**src/rtl/sao_stat_cate_sched.sv**
```systemverilog
// SAO statistics category scheduler: time-shares one two-pixel adder across all offset
// categories per beat, accumulates per-category (sum, count), then streams one record each.
module sao_stat_cate_sched #(
  parameter int NCAT          = 5,
  parameter int n_bo_type     = 5,
  parameter int diff_clip_bit = 4,
  parameter int ACC_W         = 18,
  parameter int CNT_W         = 11,
  parameter int BEAT_W        = 10
) (
  input  logic                            clk,
  input  logic                            arst,
  input  logic                            start,
  input  logic [BEAT_W-1:0]               num_beats,
  input  logic                            in_valid,
  output logic                            in_ready,
  input  logic [n_bo_type-1:0]            in_cate [0:1],
  output logic [n_bo_type-1:0]            cate_target,
  output logic                            en_stat,
  output logic                            working,
  input  logic signed [diff_clip_bit+1:0] s21,
  output logic                            out_valid,
  input  logic                            out_ready,
  output logic [n_bo_type-1:0]            out_cate,
  output logic signed [ACC_W-1:0]         out_sum,
  output logic [CNT_W-1:0]                out_cnt,
  output logic                            done
);

  localparam int KW = (NCAT > 1) ? $clog2(NCAT) : 1;
  localparam logic [KW-1:0]           K_LAST  = KW'(NCAT - 1);
  localparam logic signed [ACC_W-1:0] ACC_MAX = {1'b0, {(ACC_W-1){1'b1}}};
  localparam logic signed [ACC_W-1:0] ACC_MIN = {1'b1, {(ACC_W-1){1'b0}}};
  localparam logic [CNT_W-1:0]        CNT_MAX = '1;

  typedef enum logic [1:0] {IDLE, SWEEP, DRAIN, OUT} state_t;

  state_t                  state_q, state_d;
  logic [KW-1:0]           k, k_d, r;
  logic [BEAT_W-1:0]       beats_left;
  logic                    en_d;
  logic                    start_go;
  logic signed [ACC_W-1:0] acc [NCAT];
  logic [CNT_W-1:0]        cnt [NCAT];
  logic signed [ACC_W:0]   acc_sum;
  logic [CNT_W:0]          cnt_sum;
  logic [1:0]              hits;

  assign start_go = (state_q == IDLE) && start;

  // NOTE: every combinational output gets a default before the case so no path infers a latch.
  always_comb begin
    state_d  = state_q;
    in_ready = 1'b0;
    en_stat  = 1'b0;
    case (state_q)
      IDLE:  if (start) state_d = (num_beats == '0) ? DRAIN : SWEEP;
      SWEEP: begin
        en_stat = in_valid;
        if (in_valid && (k == K_LAST)) begin
          in_ready = 1'b1;
          if (beats_left == BEAT_W'(1)) state_d = DRAIN;
        end
      end
      DRAIN: state_d = OUT;
      OUT:   if (out_ready && (r == K_LAST)) state_d = IDLE;
      default: state_d = IDLE;
    endcase
  end

  // NOTE: sequential state uses non-blocking assignments so all registers update from pre-edge values.
  always_ff @(posedge clk or posedge arst) begin
    if (arst) begin
      state_q    <= IDLE;
      k          <= '0;
      k_d        <= '0;
      r          <= '0;
      beats_left <= '0;
      en_d       <= 1'b0;
      done       <= 1'b0;
    end else begin
      state_q <= state_d;
      en_d    <= en_stat;
      k_d     <= k;
      done    <= 1'b0;
      case (state_q)
        IDLE: if (start) begin
          beats_left <= num_beats;
          k          <= '0;
        end
        SWEEP: if (in_valid) begin
          if (k == K_LAST) begin
            k          <= '0;
            beats_left <= beats_left - 1'b1;
          end else begin
            k <= k + 1'b1;
          end
        end
        DRAIN: r <= '0;
        OUT: if (out_ready) begin
          if (r == K_LAST) begin
            r    <= '0;
            done <= 1'b1;
          end else begin
            r <= r + 1'b1;
          end
        end
        default: ;
      endcase
    end
  end

  // Adder result lands one cycle after its enable, so sums index by the delayed k.
  always_comb begin
    hits    = 2'(in_cate[0] == n_bo_type'(k)) + 2'(in_cate[1] == n_bo_type'(k));
    cnt_sum = {1'b0, cnt[k]} + (CNT_W+1)'(hits);
    acc_sum = (ACC_W+1)'(acc[k_d]) + (ACC_W+1)'(s21);
  end

  // NOTE: the per-category arrays are reset by arst so an aborted block can never surface in a read-out.
  always_ff @(posedge clk or posedge arst) begin
    if (arst) begin
      for (int c = 0; c < NCAT; c++) acc[c] <= '0;
    end else if (start_go) begin
      for (int c = 0; c < NCAT; c++) acc[c] <= '0;
    end else if (en_d) begin
      if (acc_sum[ACC_W] != acc_sum[ACC_W-1])
        acc[k_d] <= acc_sum[ACC_W] ? ACC_MIN : ACC_MAX;
      else
        acc[k_d] <= acc_sum[ACC_W-1:0];
    end
  end

  always_ff @(posedge clk or posedge arst) begin
    if (arst) begin
      for (int c = 0; c < NCAT; c++) cnt[c] <= '0;
    end else if (start_go) begin
      for (int c = 0; c < NCAT; c++) cnt[c] <= '0;
    end else if (en_stat) begin
      cnt[k] <= cnt_sum[CNT_W] ? CNT_MAX : cnt_sum[CNT_W-1:0];
    end
  end

  assign working     = (state_q == SWEEP) || (state_q == DRAIN);
  assign cate_target = (state_q == SWEEP) ? n_bo_type'(k) : '0;
  assign out_valid   = (state_q == OUT);
  assign out_cate    = out_valid ? n_bo_type'(r) : '0;
  assign out_sum     = out_valid ? acc[r] : '0;
  assign out_cnt     = out_valid ? cnt[r] : '0;

endmodule

```
**config.mk**
```make
export PLATFORM = asap7
export DESIGN_NAME = sao_stat_cate_sched
export DESIGN_NICKNAME = d
export VERILOG_FILES = /design/src/rtl/sao_stat_cate_sched.sv
export SDC_FILE = /design/constraint.sdc
export NUM_CORES = 1
export LEC_CHECK = 0
export ABC_AREA = 1
export BUFFER_PORTS_ARGS = -buffer_cell BUFx2_ASAP7_75t_R
export CAP_MARGIN = 10
export CORE_MARGIN = 1
export CORE_UTILIZATION = 55
export CORNER = BC
export CTS_CLUSTER_DIAMETER = 30
export DETAILED_ROUTE_END_ITERATION = 6
export PLACE_DENSITY = 0.81
export SLEW_MARGIN = 20
export SYNTH_ARGS = -nofsm -noshare
export SYNTH_HDL_FRONTEND = slang
export SYNTH_SLANG_ARGS = --single-unit
```
**constraint.sdc**
```tcl
# times in ps, capacitances in fF
create_clock -name clk -period 1300 [get_ports clk]
set_clock_uncertainty 5 [all_clocks]
set_input_delay 130 -clock clk [delete_from_list [all_inputs] [get_ports clk]]
set_output_delay 130 -clock clk [all_outputs]
set_load 0.5 [all_outputs]
```
Yosys cells after proc, flatten, opt, wreduce, memory -nomap -nowiden. Index checks and enable logic that the tools add are counted.

Reduce and logical (&&, ||, !) cells: 16. Bitwise logic cells: 3. Add/sub/neg operators: 6. Order comparisons: 5. Equality and inequality tests: 16. Mux-type cells: 53.

Operators by type and width (number): 2-to-1 mux 90 bit (3); bitwise mux 90 bit (2); 2-to-1 mux 18 bit (7); 2-to-1 mux 55 bit (2); binary-select mux 18 bit (select 3 bit) (2); 2-to-1 mux 11 bit (7); binary-select mux 11 bit (select 3 bit) (2); bitwise mux 55 bit (1); demux 18 bit (select 3 bit) (1); demux 11 bit (select 3 bit) (1); 2-to-1 mux 10 bit (3); 2-to-1 mux 3 bit (7); one-hot mux 10 bit (2 select lines) (1); adder 18 x 6 -> 19 bit (1); adder 11 x 2 -> 12 bit (1); greater-or-equal comparator 4 bit, second input constant (3); inverter 3 -> 4 bit (3); one-hot mux 3 bit (2 select lines) (2); equality test 10 x 1 -> 1 bit, second input constant (1); equality test 5 x 3 -> 1 bit (2); logical NOT 10 bit (1); 2-to-1 mux 2 bit (5); != test 2 bit, second input constant (5); subtractor 10 x 1 -> 10 bit, second input constant (1); 17 further kinds (35).

Bits of input ports: 31. Register bits after elaboration: 168. Word-level logic and storage cells: 116.

Longest topological paths before layout. Gate-level depths: netlist of the first run.

Depth after elaboration: 10. Mapped depth: 21. Depth with buffers taken out: 20.

Worst setup path after synthesis of the first run. OpenSTA, ideal clock, no wires.

Path kind: input -> register. Start: in s21[5]. End: reg acc[72] (netlist name). Data arrival time: 475.5 ps. Data required time: 1280.1 ps. Path buffers: 3. Library setup time: 14.9 ps. Stages on the path: 18. Slack: 804.6 ps. Cell sequence: BUFx2 INVx1 BUFx2 XOR2x2 INVx1 NOR2x1 NAND2x1 OAI21x1 NOR2x1 OAI21x1 AO221x1 FAx1 XOR2x2 INVx1 NOR2x1 BUFx3 AO21x1 AO22x1.

Longest elaborated chain between the ends: 6. Elaborated cells between the ends (all ways): 7. Classes of those cells: 1 x add/sub; 1 x eq/ne; 5 x mux.

Ends and longest elaborated chain: from (decl) (line 21) `input logic signed [diff_clip_bit+1:0] s21,`; adder 18 x 6 -> 19 bit * (line 117) `acc_sum = (ACC_W+1)'(acc[k_d]) + (ACC_W+1)'(s21);`; 2-to-1 mux 18 bit (line 128) `acc[k_d] <= acc_sum[ACC_W] ? ACC_MIN : ACC_MAX;`; bitwise mux 90 bit (line 128); 2-to-1 mux 90 bit * (line 127) `if (acc_sum[ACC_W] != acc_sum[ACC_W-1])`; 2-to-1 mux 90 bit * (line 126) `end else if (en_d) begin`; 2-to-1 mux 90 bit * (line 124) `end else if (start_go) begin`; to (signal, indexed assignment) (line 128); to (signal, indexed assignment) (line 130) `acc[k_d] <= acc_sum[ACC_W-1:0];`; to (decl) (line 43) `logic signed [ACC_W-1:0] acc [NCAT];`.

Mark *: on every way between the ends. The rest lies on a longest branch, timed or not. The select of a mux whose other input is x is not followed. A chain may end at the register's enable or synchronous reset.

Worst setup path in the final report of the first run.
Start: reg k_d[1]. End: reg acc[75] (netlist name).

Longest elaborated chain between the ends: 10. Elaborated cells between the ends (all ways): 17. Classes of those cells: 1 x add/sub; 2 x order compare; 1 x eq/ne; 11 x mux; 1 x bitwise; 1 x reduce/logical.

Ends and longest elaborated chain: from (decl) (line 39) `logic [KW-1:0] k, k_d, r;`; from (signal assigned) (line 84) `k_d <= k;`; inverter 3 -> 4 bit * (line 117, 128, 130); binary-select mux 18 bit (select 3 bit) (line 117); 2-to-1 mux 18 bit (not written as such) (2 in series) (line 117); adder 18 x 6 -> 19 bit (line 117); 2-to-1 mux 18 bit (line 128); bitwise mux 90 bit (line 128); 2-to-1 mux 90 bit * (line 127); 2-to-1 mux 90 bit * (line 126); 2-to-1 mux 90 bit * (line 124).

Marks and branches as above.

==> metrics, run 1 <==
per-cell routed wire length=2.642 um; arrival time at the worst endpoint=646 ps; power per unit of standard cell area=5860 nW/um2; port buffer count=70; Post-synth top flop=DFFASRHQNx1; Area growth, synth to finish=8.772%; unrepaired setup endpoints after global routing=false; Routed WL=4605 um; FF-to-FF End=acc[75]; overall die area=407.0 um2; drt first-iter violations=417; Vias per Instance=8.215; Hold Path End=acc[3]; final count of negative-setup-slack endpoints=0; share of post-route cells with drive strength above 1=15.72%; Initial Util=55.35%; share of flip-flops with an asynchronous set or reset=100.0%; Unique masters post-synth=45; Reg-to-Reg Start=k_d[1]; residual antenna-violating net count after detailed routing=0; worst-case register-to-register setup slack=698 ps; number of primary I/O pins=75; register clock-pin slew on the reported worst setup and hold paths=15 ps; post-synthesis area per instance=0.1278 um2; final worst path period share=46.27%; number of vias after detailed routing=14320; Placeable Area=328.2 um2; TritonCTS clock tree=built; Hold Crit Start=acc[3]; power consumption=0.001158 W; status=completed; Total Neg Setup Slack=0 ps; sequential-to-total area share from yosys stat=35.06%; post-CTS setup buffers=0; tightest slew margin relative to the limit=35.91%; count of pins over their slew limit=0; worst hold stages=1; kind of start point of the critical path=flip-flop; Global Route Usage Sum=13.67%; maximum number of pins on one net before global-route repair=64; synth warn=1; clock buffer count from CTS=17; vertical extent of the die=20.17 um; drt drc=0; hold-fix buffers at CTS=0; number of instances in the synthesized netlist=1422; wire length of the first global-routing pass=7000 um; worst-path maximum fanout=20; Worst-Margin Slew=205.1 ps; count of clock tree sinks=168; Min Clock Period, post-route=601.6 ps; data required time of the critical path=1344 ps; peak supply drop=2160 uV; antenna cells=0; most frequent cells in the layout=AO21x1, INVx1, DFFASRHQNx1, TIEHIx1, NAND2x1; highest achievable clock rate=1662 MHz; clock latency reported for the late side of the worst-skew pair=67 ps; Total Nets Final=1630; cell chosen for the clock root=BUFx4; Seq cells post-synth=168; crit end category=flip-flop; total grt overflow=0; Final Hold Viols=0; horizontal die dimension=20.17 um; number of maximum-capacitance violations=0; WS Path Type=flip-flop to flip-flop; number of global-route vias before repair=12960; CTS H-tree lvls=4; cell count of the worst reg-to-reg path=18; HPWL after detailed placement=3095 um; cell leakage power=102.1 nW; post-cts sizing count=0; leading cell type in the layout, fill and taps excluded=AO21x1; maximum root-to-sink buffer count=2; placer's final routability congestion estimate=0.6259; type of the most critical hold path=flip-flop to flip-flop; synthesized cell area=181.7 um2; Initial DRT Pass Iterations=4; number of rows in the core area=67
[flip-flops by register name, indices dropped and copies added (netlist names)]
register	count
k	3
r	3
beats_left	10
state_q	2
done	1
k_d	3
cnt	55
en_d	1
acc	90
[cell usage after synthesis (all sizes together) (3+ instances only)]
library cell,n,share of area [%]
AO21,229,11
INV,213,5.3
DFFASRHQN,168,35
NAND2,148,7.5
AOI21,107,6.9
BUF,95,4.5
NOR2,73,3.6
OAI21,57,3.7
AO22,54,3.9
OAI22,44,3.5
AO32,42,2.7
AND3,40,2.0
OA21,33,1.9
AND2,32,1.6
XOR2,32,2.8
AO221,11,0.88
OA22,7,0.56
NAND3,5,0.44
XNOR2,4,0.35
AND5,3,0.19
AOI221,3,0.34
AOI22,3,0.24
FA,3,0.34
OA211,3,0.19
OR3,3,0.14
OR4,3,0.17
[worst max-delay path, stage by stage (launching register included)]
cell         delay (ps)
DFFASRHQNx1         109
INVx2                69
AO21x1               29
AO21x1               18
NAND2x1              17
XOR2x2               32
NOR2x1               13
NAND2x1              16
OAI21x1              10
NOR2x1               10
OAI21x1              11
AO221x1              27
FAx1                 56
XOR2x2               39
INVx1                12
NOR2x1               56
INVx1                13
OA21x2               21
OAI22x1               8
[logic make-up after synthesis]
kind of cell	share of synthesized area, %
xor+xnor	3.178
other cells	0.04815
fa+ha+maj	0.4093
flops	35.06
simple gates	15.83
compound gates	35.75
buf+inv	9.719
[layer usage]
| layer | global-route usage (%) | share of wire, % | wire length, um |
|---|---|---|---|
| M2 | 29.98 | 30 | 1366 |
| M3 | 29.87 | 52 | 2409 |
| M4 | 3.422 | 15 | 684 |
| M5 | 3.142 | 3.1 | 141 |
| M6 | 0 | 0.065 | 3 |
| M7 | 0 | 0 | 0 |
[per-stage QoR]
step / worst slack (ps) / area, um2 / util, % / hold WS [ps] / std cells
after floorplan: 804.6 / 189.1 / - / 32.93 / 1592
after global placement: 726.7 / 190.8 / 58.12 / 34.36 / 1709
after detailed placement: 717.7 / 191.4 / 58.31 / 34.06 / 1711
after CTS: 715.5 / 197.6 / 60.20 / 35.05 / 1743
after global routing: 687.5 / 197.6 / 60.20 / 35.40 / 1743
final: 698.4 / 197.6 / 60.20 / 35.13 / 1743
[layout make-up]
class                      count  area, um2
tie                          172      7.523
multi-input combinational    944      100.2
tap                          134      3.907
sequential                   168      63.69
clock inverter                13      2.435
timing repair buffer          80      6.444
inverter                     213      9.594
clock buffer                  19      3.776
fill                        1684      130.6
[report_power, final]
part | leakage (nW) | total (W) | internal (W) | switching (W)
registers | 18.0 | 0.000327 | 0.000262 | 0.0000657
clock network | 4.79 | 0.000180 | 0.0000901 | 0.0000903
logic | 79.3 | 0.000650 | 0.000258 | 0.000392
total | 102 | 0.00116 | 0.000610 | 0.000548
[worst max-delay path by stage]
stage | startpoint | end | cells past startpoint | slack, ps
floorplan | s21[5] | acc[72] | 18 | 805
global placement | s21[5] | acc[57] | 17 | 727
detailed placement | s21[5] | acc[75] | 17 | 718
CTS | k_d[1] | acc[75] | 18 | 715
global route | k_d[1] | acc[75] | 18 | 688
finish | k_d[1] | acc[75] | 18 | 698
No activity file was read; power rests on OpenSTA's default activity.
==> run 2: changes to the inputs <==
Settings changed: PLACE_DENSITY 0.81 to 0.84.
Clock period 1300 ps to 490 ps, I/O delays scaled along.
==> run 2 against run 1 <==
Against the previous run:
- the run now ends with negative setup slack unresolved
- cell area is 2.3% higher
- sequential power rose to 2.6 times the previous value
- final cell count increased by 3.0%
- via count increased by 1.2%
- die area unchanged
- first-iteration DRC count shrank 21%
- critical path type unchanged
==> metrics, run 2 (synthesis gave the netlist of run 1 again) <==
leading cell type in the layout, fill and taps excluded=AO21x1; count of pins over their slew limit=0; Final Instance Area=202.1 um2; biggest cell delay along the critical path=64 ps; tightest slew margin relative to the limit=61.68%; CP cell instances=BUFx6f -> NAND2x1 -> AO21x1 -> AO21x1 -> NAND2x1 -> XOR2x2 -> NOR2x1 -> NAND2x1 -> OAI21x1 -> NOR2x1 -> OAI21x1 -> AO221x1 -> FAx1 -> XOR2x2 -> AND2x2 -> INVx1 -> OA21x2 -> OAI22x1; Total Neg Setup Slack=-5.411 ps; cell leakage power=106.5 nW; residual antenna-violating net count after detailed routing=0; cell seen most often among critical-path stages=NAND2x1; total grt overflow=0; highest-delay cell along the critical path=DFFASRHQNx1; cell chosen for the clock root=BUFx4; Area growth, synth to finish=11.22%; critical path buffer and inverter count=2; per-cell routed wire length=2.533 um; overall die area=407.0 um2; clock latency reported for the late side of the worst-skew pair=66 ps; TritonCTS clock tree=built; post-route setup slack=-3.612 ps; power consumption=0.003108 W; worst-case register-to-register setup slack=-4 ps; cell family with most CP delay=simple AND/OR/NAND/NOR gates; vertical extent of the die=20.17 um; worst-path maximum fanout=23; final worst path period share=100.7%; horizontal die dimension=20.17 um; wire length of the first global-routing pass=6917 um; Vias per Instance=8.071; number of primary I/O pins=75; kind of start point of the critical path=flip-flop; Placeable Area=328.2 um2; flip-flop count of the largest register, all copies and words added=90; registers with the highest flip-flop counts=acc: 90 flops, cnt: 55 flops, beats_left: 10 flops; Initial DRT Pass Iterations=4; Placement Cell Area=194.5 um2; violations in the final reports=negative setup slack; count of clock tree sinks=168; Total Nets Final=1682; drt drc=0; Worst-Margin Slew=122.6 ps; WS Path Type=flip-flop to flip-flop; crit end category=flip-flop; power per unit of standard cell area=15380 nW/um2; clock buffer count from CTS=17; antenna cells=0; drt first-iter violations=330; HPWL after detailed placement=3223 um; register clock-pin slew on the reported worst setup and hold paths=15 ps; CTS H-tree lvls=4; number of vias after detailed routing=14490; highest achievable clock rate=2026 MHz; final count of negative-setup-slack endpoints=2; type of the most critical hold path=input port to async pin; placer's final routability congestion estimate=0.6046; number of global-route vias before repair=12820; status=complete, but fails checks; maximum root-to-sink buffer count=2; Global Route Usage Sum=13.35%; peak supply drop=5464 uV; register with the highest flop count=acc; Initial Util=55.35%; port buffer count=70; share of post-route cells with drive strength above 1=18.48%; Final Hold Viols=0; unrepaired setup endpoints after global routing=true; Routed WL=4547 um; number of rows in the core area=67; most frequent cells in the layout=AO21x1, INVx1, DFFASRHQNx1, TIEHIx1, NAND2x1; number of maximum-capacitance violations=0; arrival time at the worst endpoint=537 ps; data required time of the critical path=533 ps; maximum number of pins on one net before global-route repair=79; Min Clock Period, post-route=493.6 ps
[run 2: worst register-to-register path, delay by kind of cell, from the launching register on]
family	cells	stage delay, ps
flops	1	64
xor+xnor	2	68
fa+ha+maj	1	55
compound gates	7	107
buf+inv	2	43
simple gates	6	135
[run 2: layer usage]
metal  track usage [%]  share of wire, %  routed length, um  up-vias
M7                   0                 0                  0        -
M6                   0             0.044                  2        2
M5               2.863               2.4                107        8
M4               2.868                16                715      115
M3               28.13                51               2334     1425
M2               31.13                30               1385     7808
M1                   -                 -                  -     5130
[run 2: cell type report]
class | count | area, um2
well taps | 134 | 3.907
repair inverters | 1 | 0.08748
tie cells | 172 | 7.523
clock buffers | 18 | 3.441
fillers | 1643 | 126.2
inverters | 213 | 9.623
flip-flops and latches | 168 | 63.69
multi-input cells | 945 | 100.4
clock inverters | 14 | 2.216
repair buffers | 130 | 11.17
[run 2: what timing repair did]
item | 4_1_cts | 5_1_grt
hold buffers | 4 | 0
hold endpoints to repair | 31 | 0
setup buffers | 0 | 13
gates resized for setup | 0 | 5
endpoints found under the setup margin | 0 | 70
[run 2: worst paths after layout]
check	from	end	depth (start not counted)
max in group asynchronous	arst	k[0]	5
hold / removal	arst	cnt[33]	3
setup / recovery	k_d[0]	acc[39]	18
min in group clk	num_beats[7]	beats_left[7]	3
setup reg to reg	k_d[0]	acc[39]	18
hold reg to reg	beats_left[6]	beats_left[6]	1
[run 2: power breakdown]
part           total (W)  switching, W  internal [W]
clock network   0.000443      0.000227      0.000217
registers       0.000852      0.000158      0.000694
logic            0.00181       0.00108      0.000734
total            0.00311       0.00146       0.00164
[run 2: metrics by stage]
stage	setup slack (ps)	util, %	cells	hold WS, ps
finish	-3.612	61.56	1795	4.890
global route	-0.9314	61.56	1795	2.013
CTS	1.927	61.07	1780	3.334
detailed placement	7.034	59.26	1744	34.48
global placement	17.43	59.07	1742	34.47
floorplan	41.68	-	1592	32.93
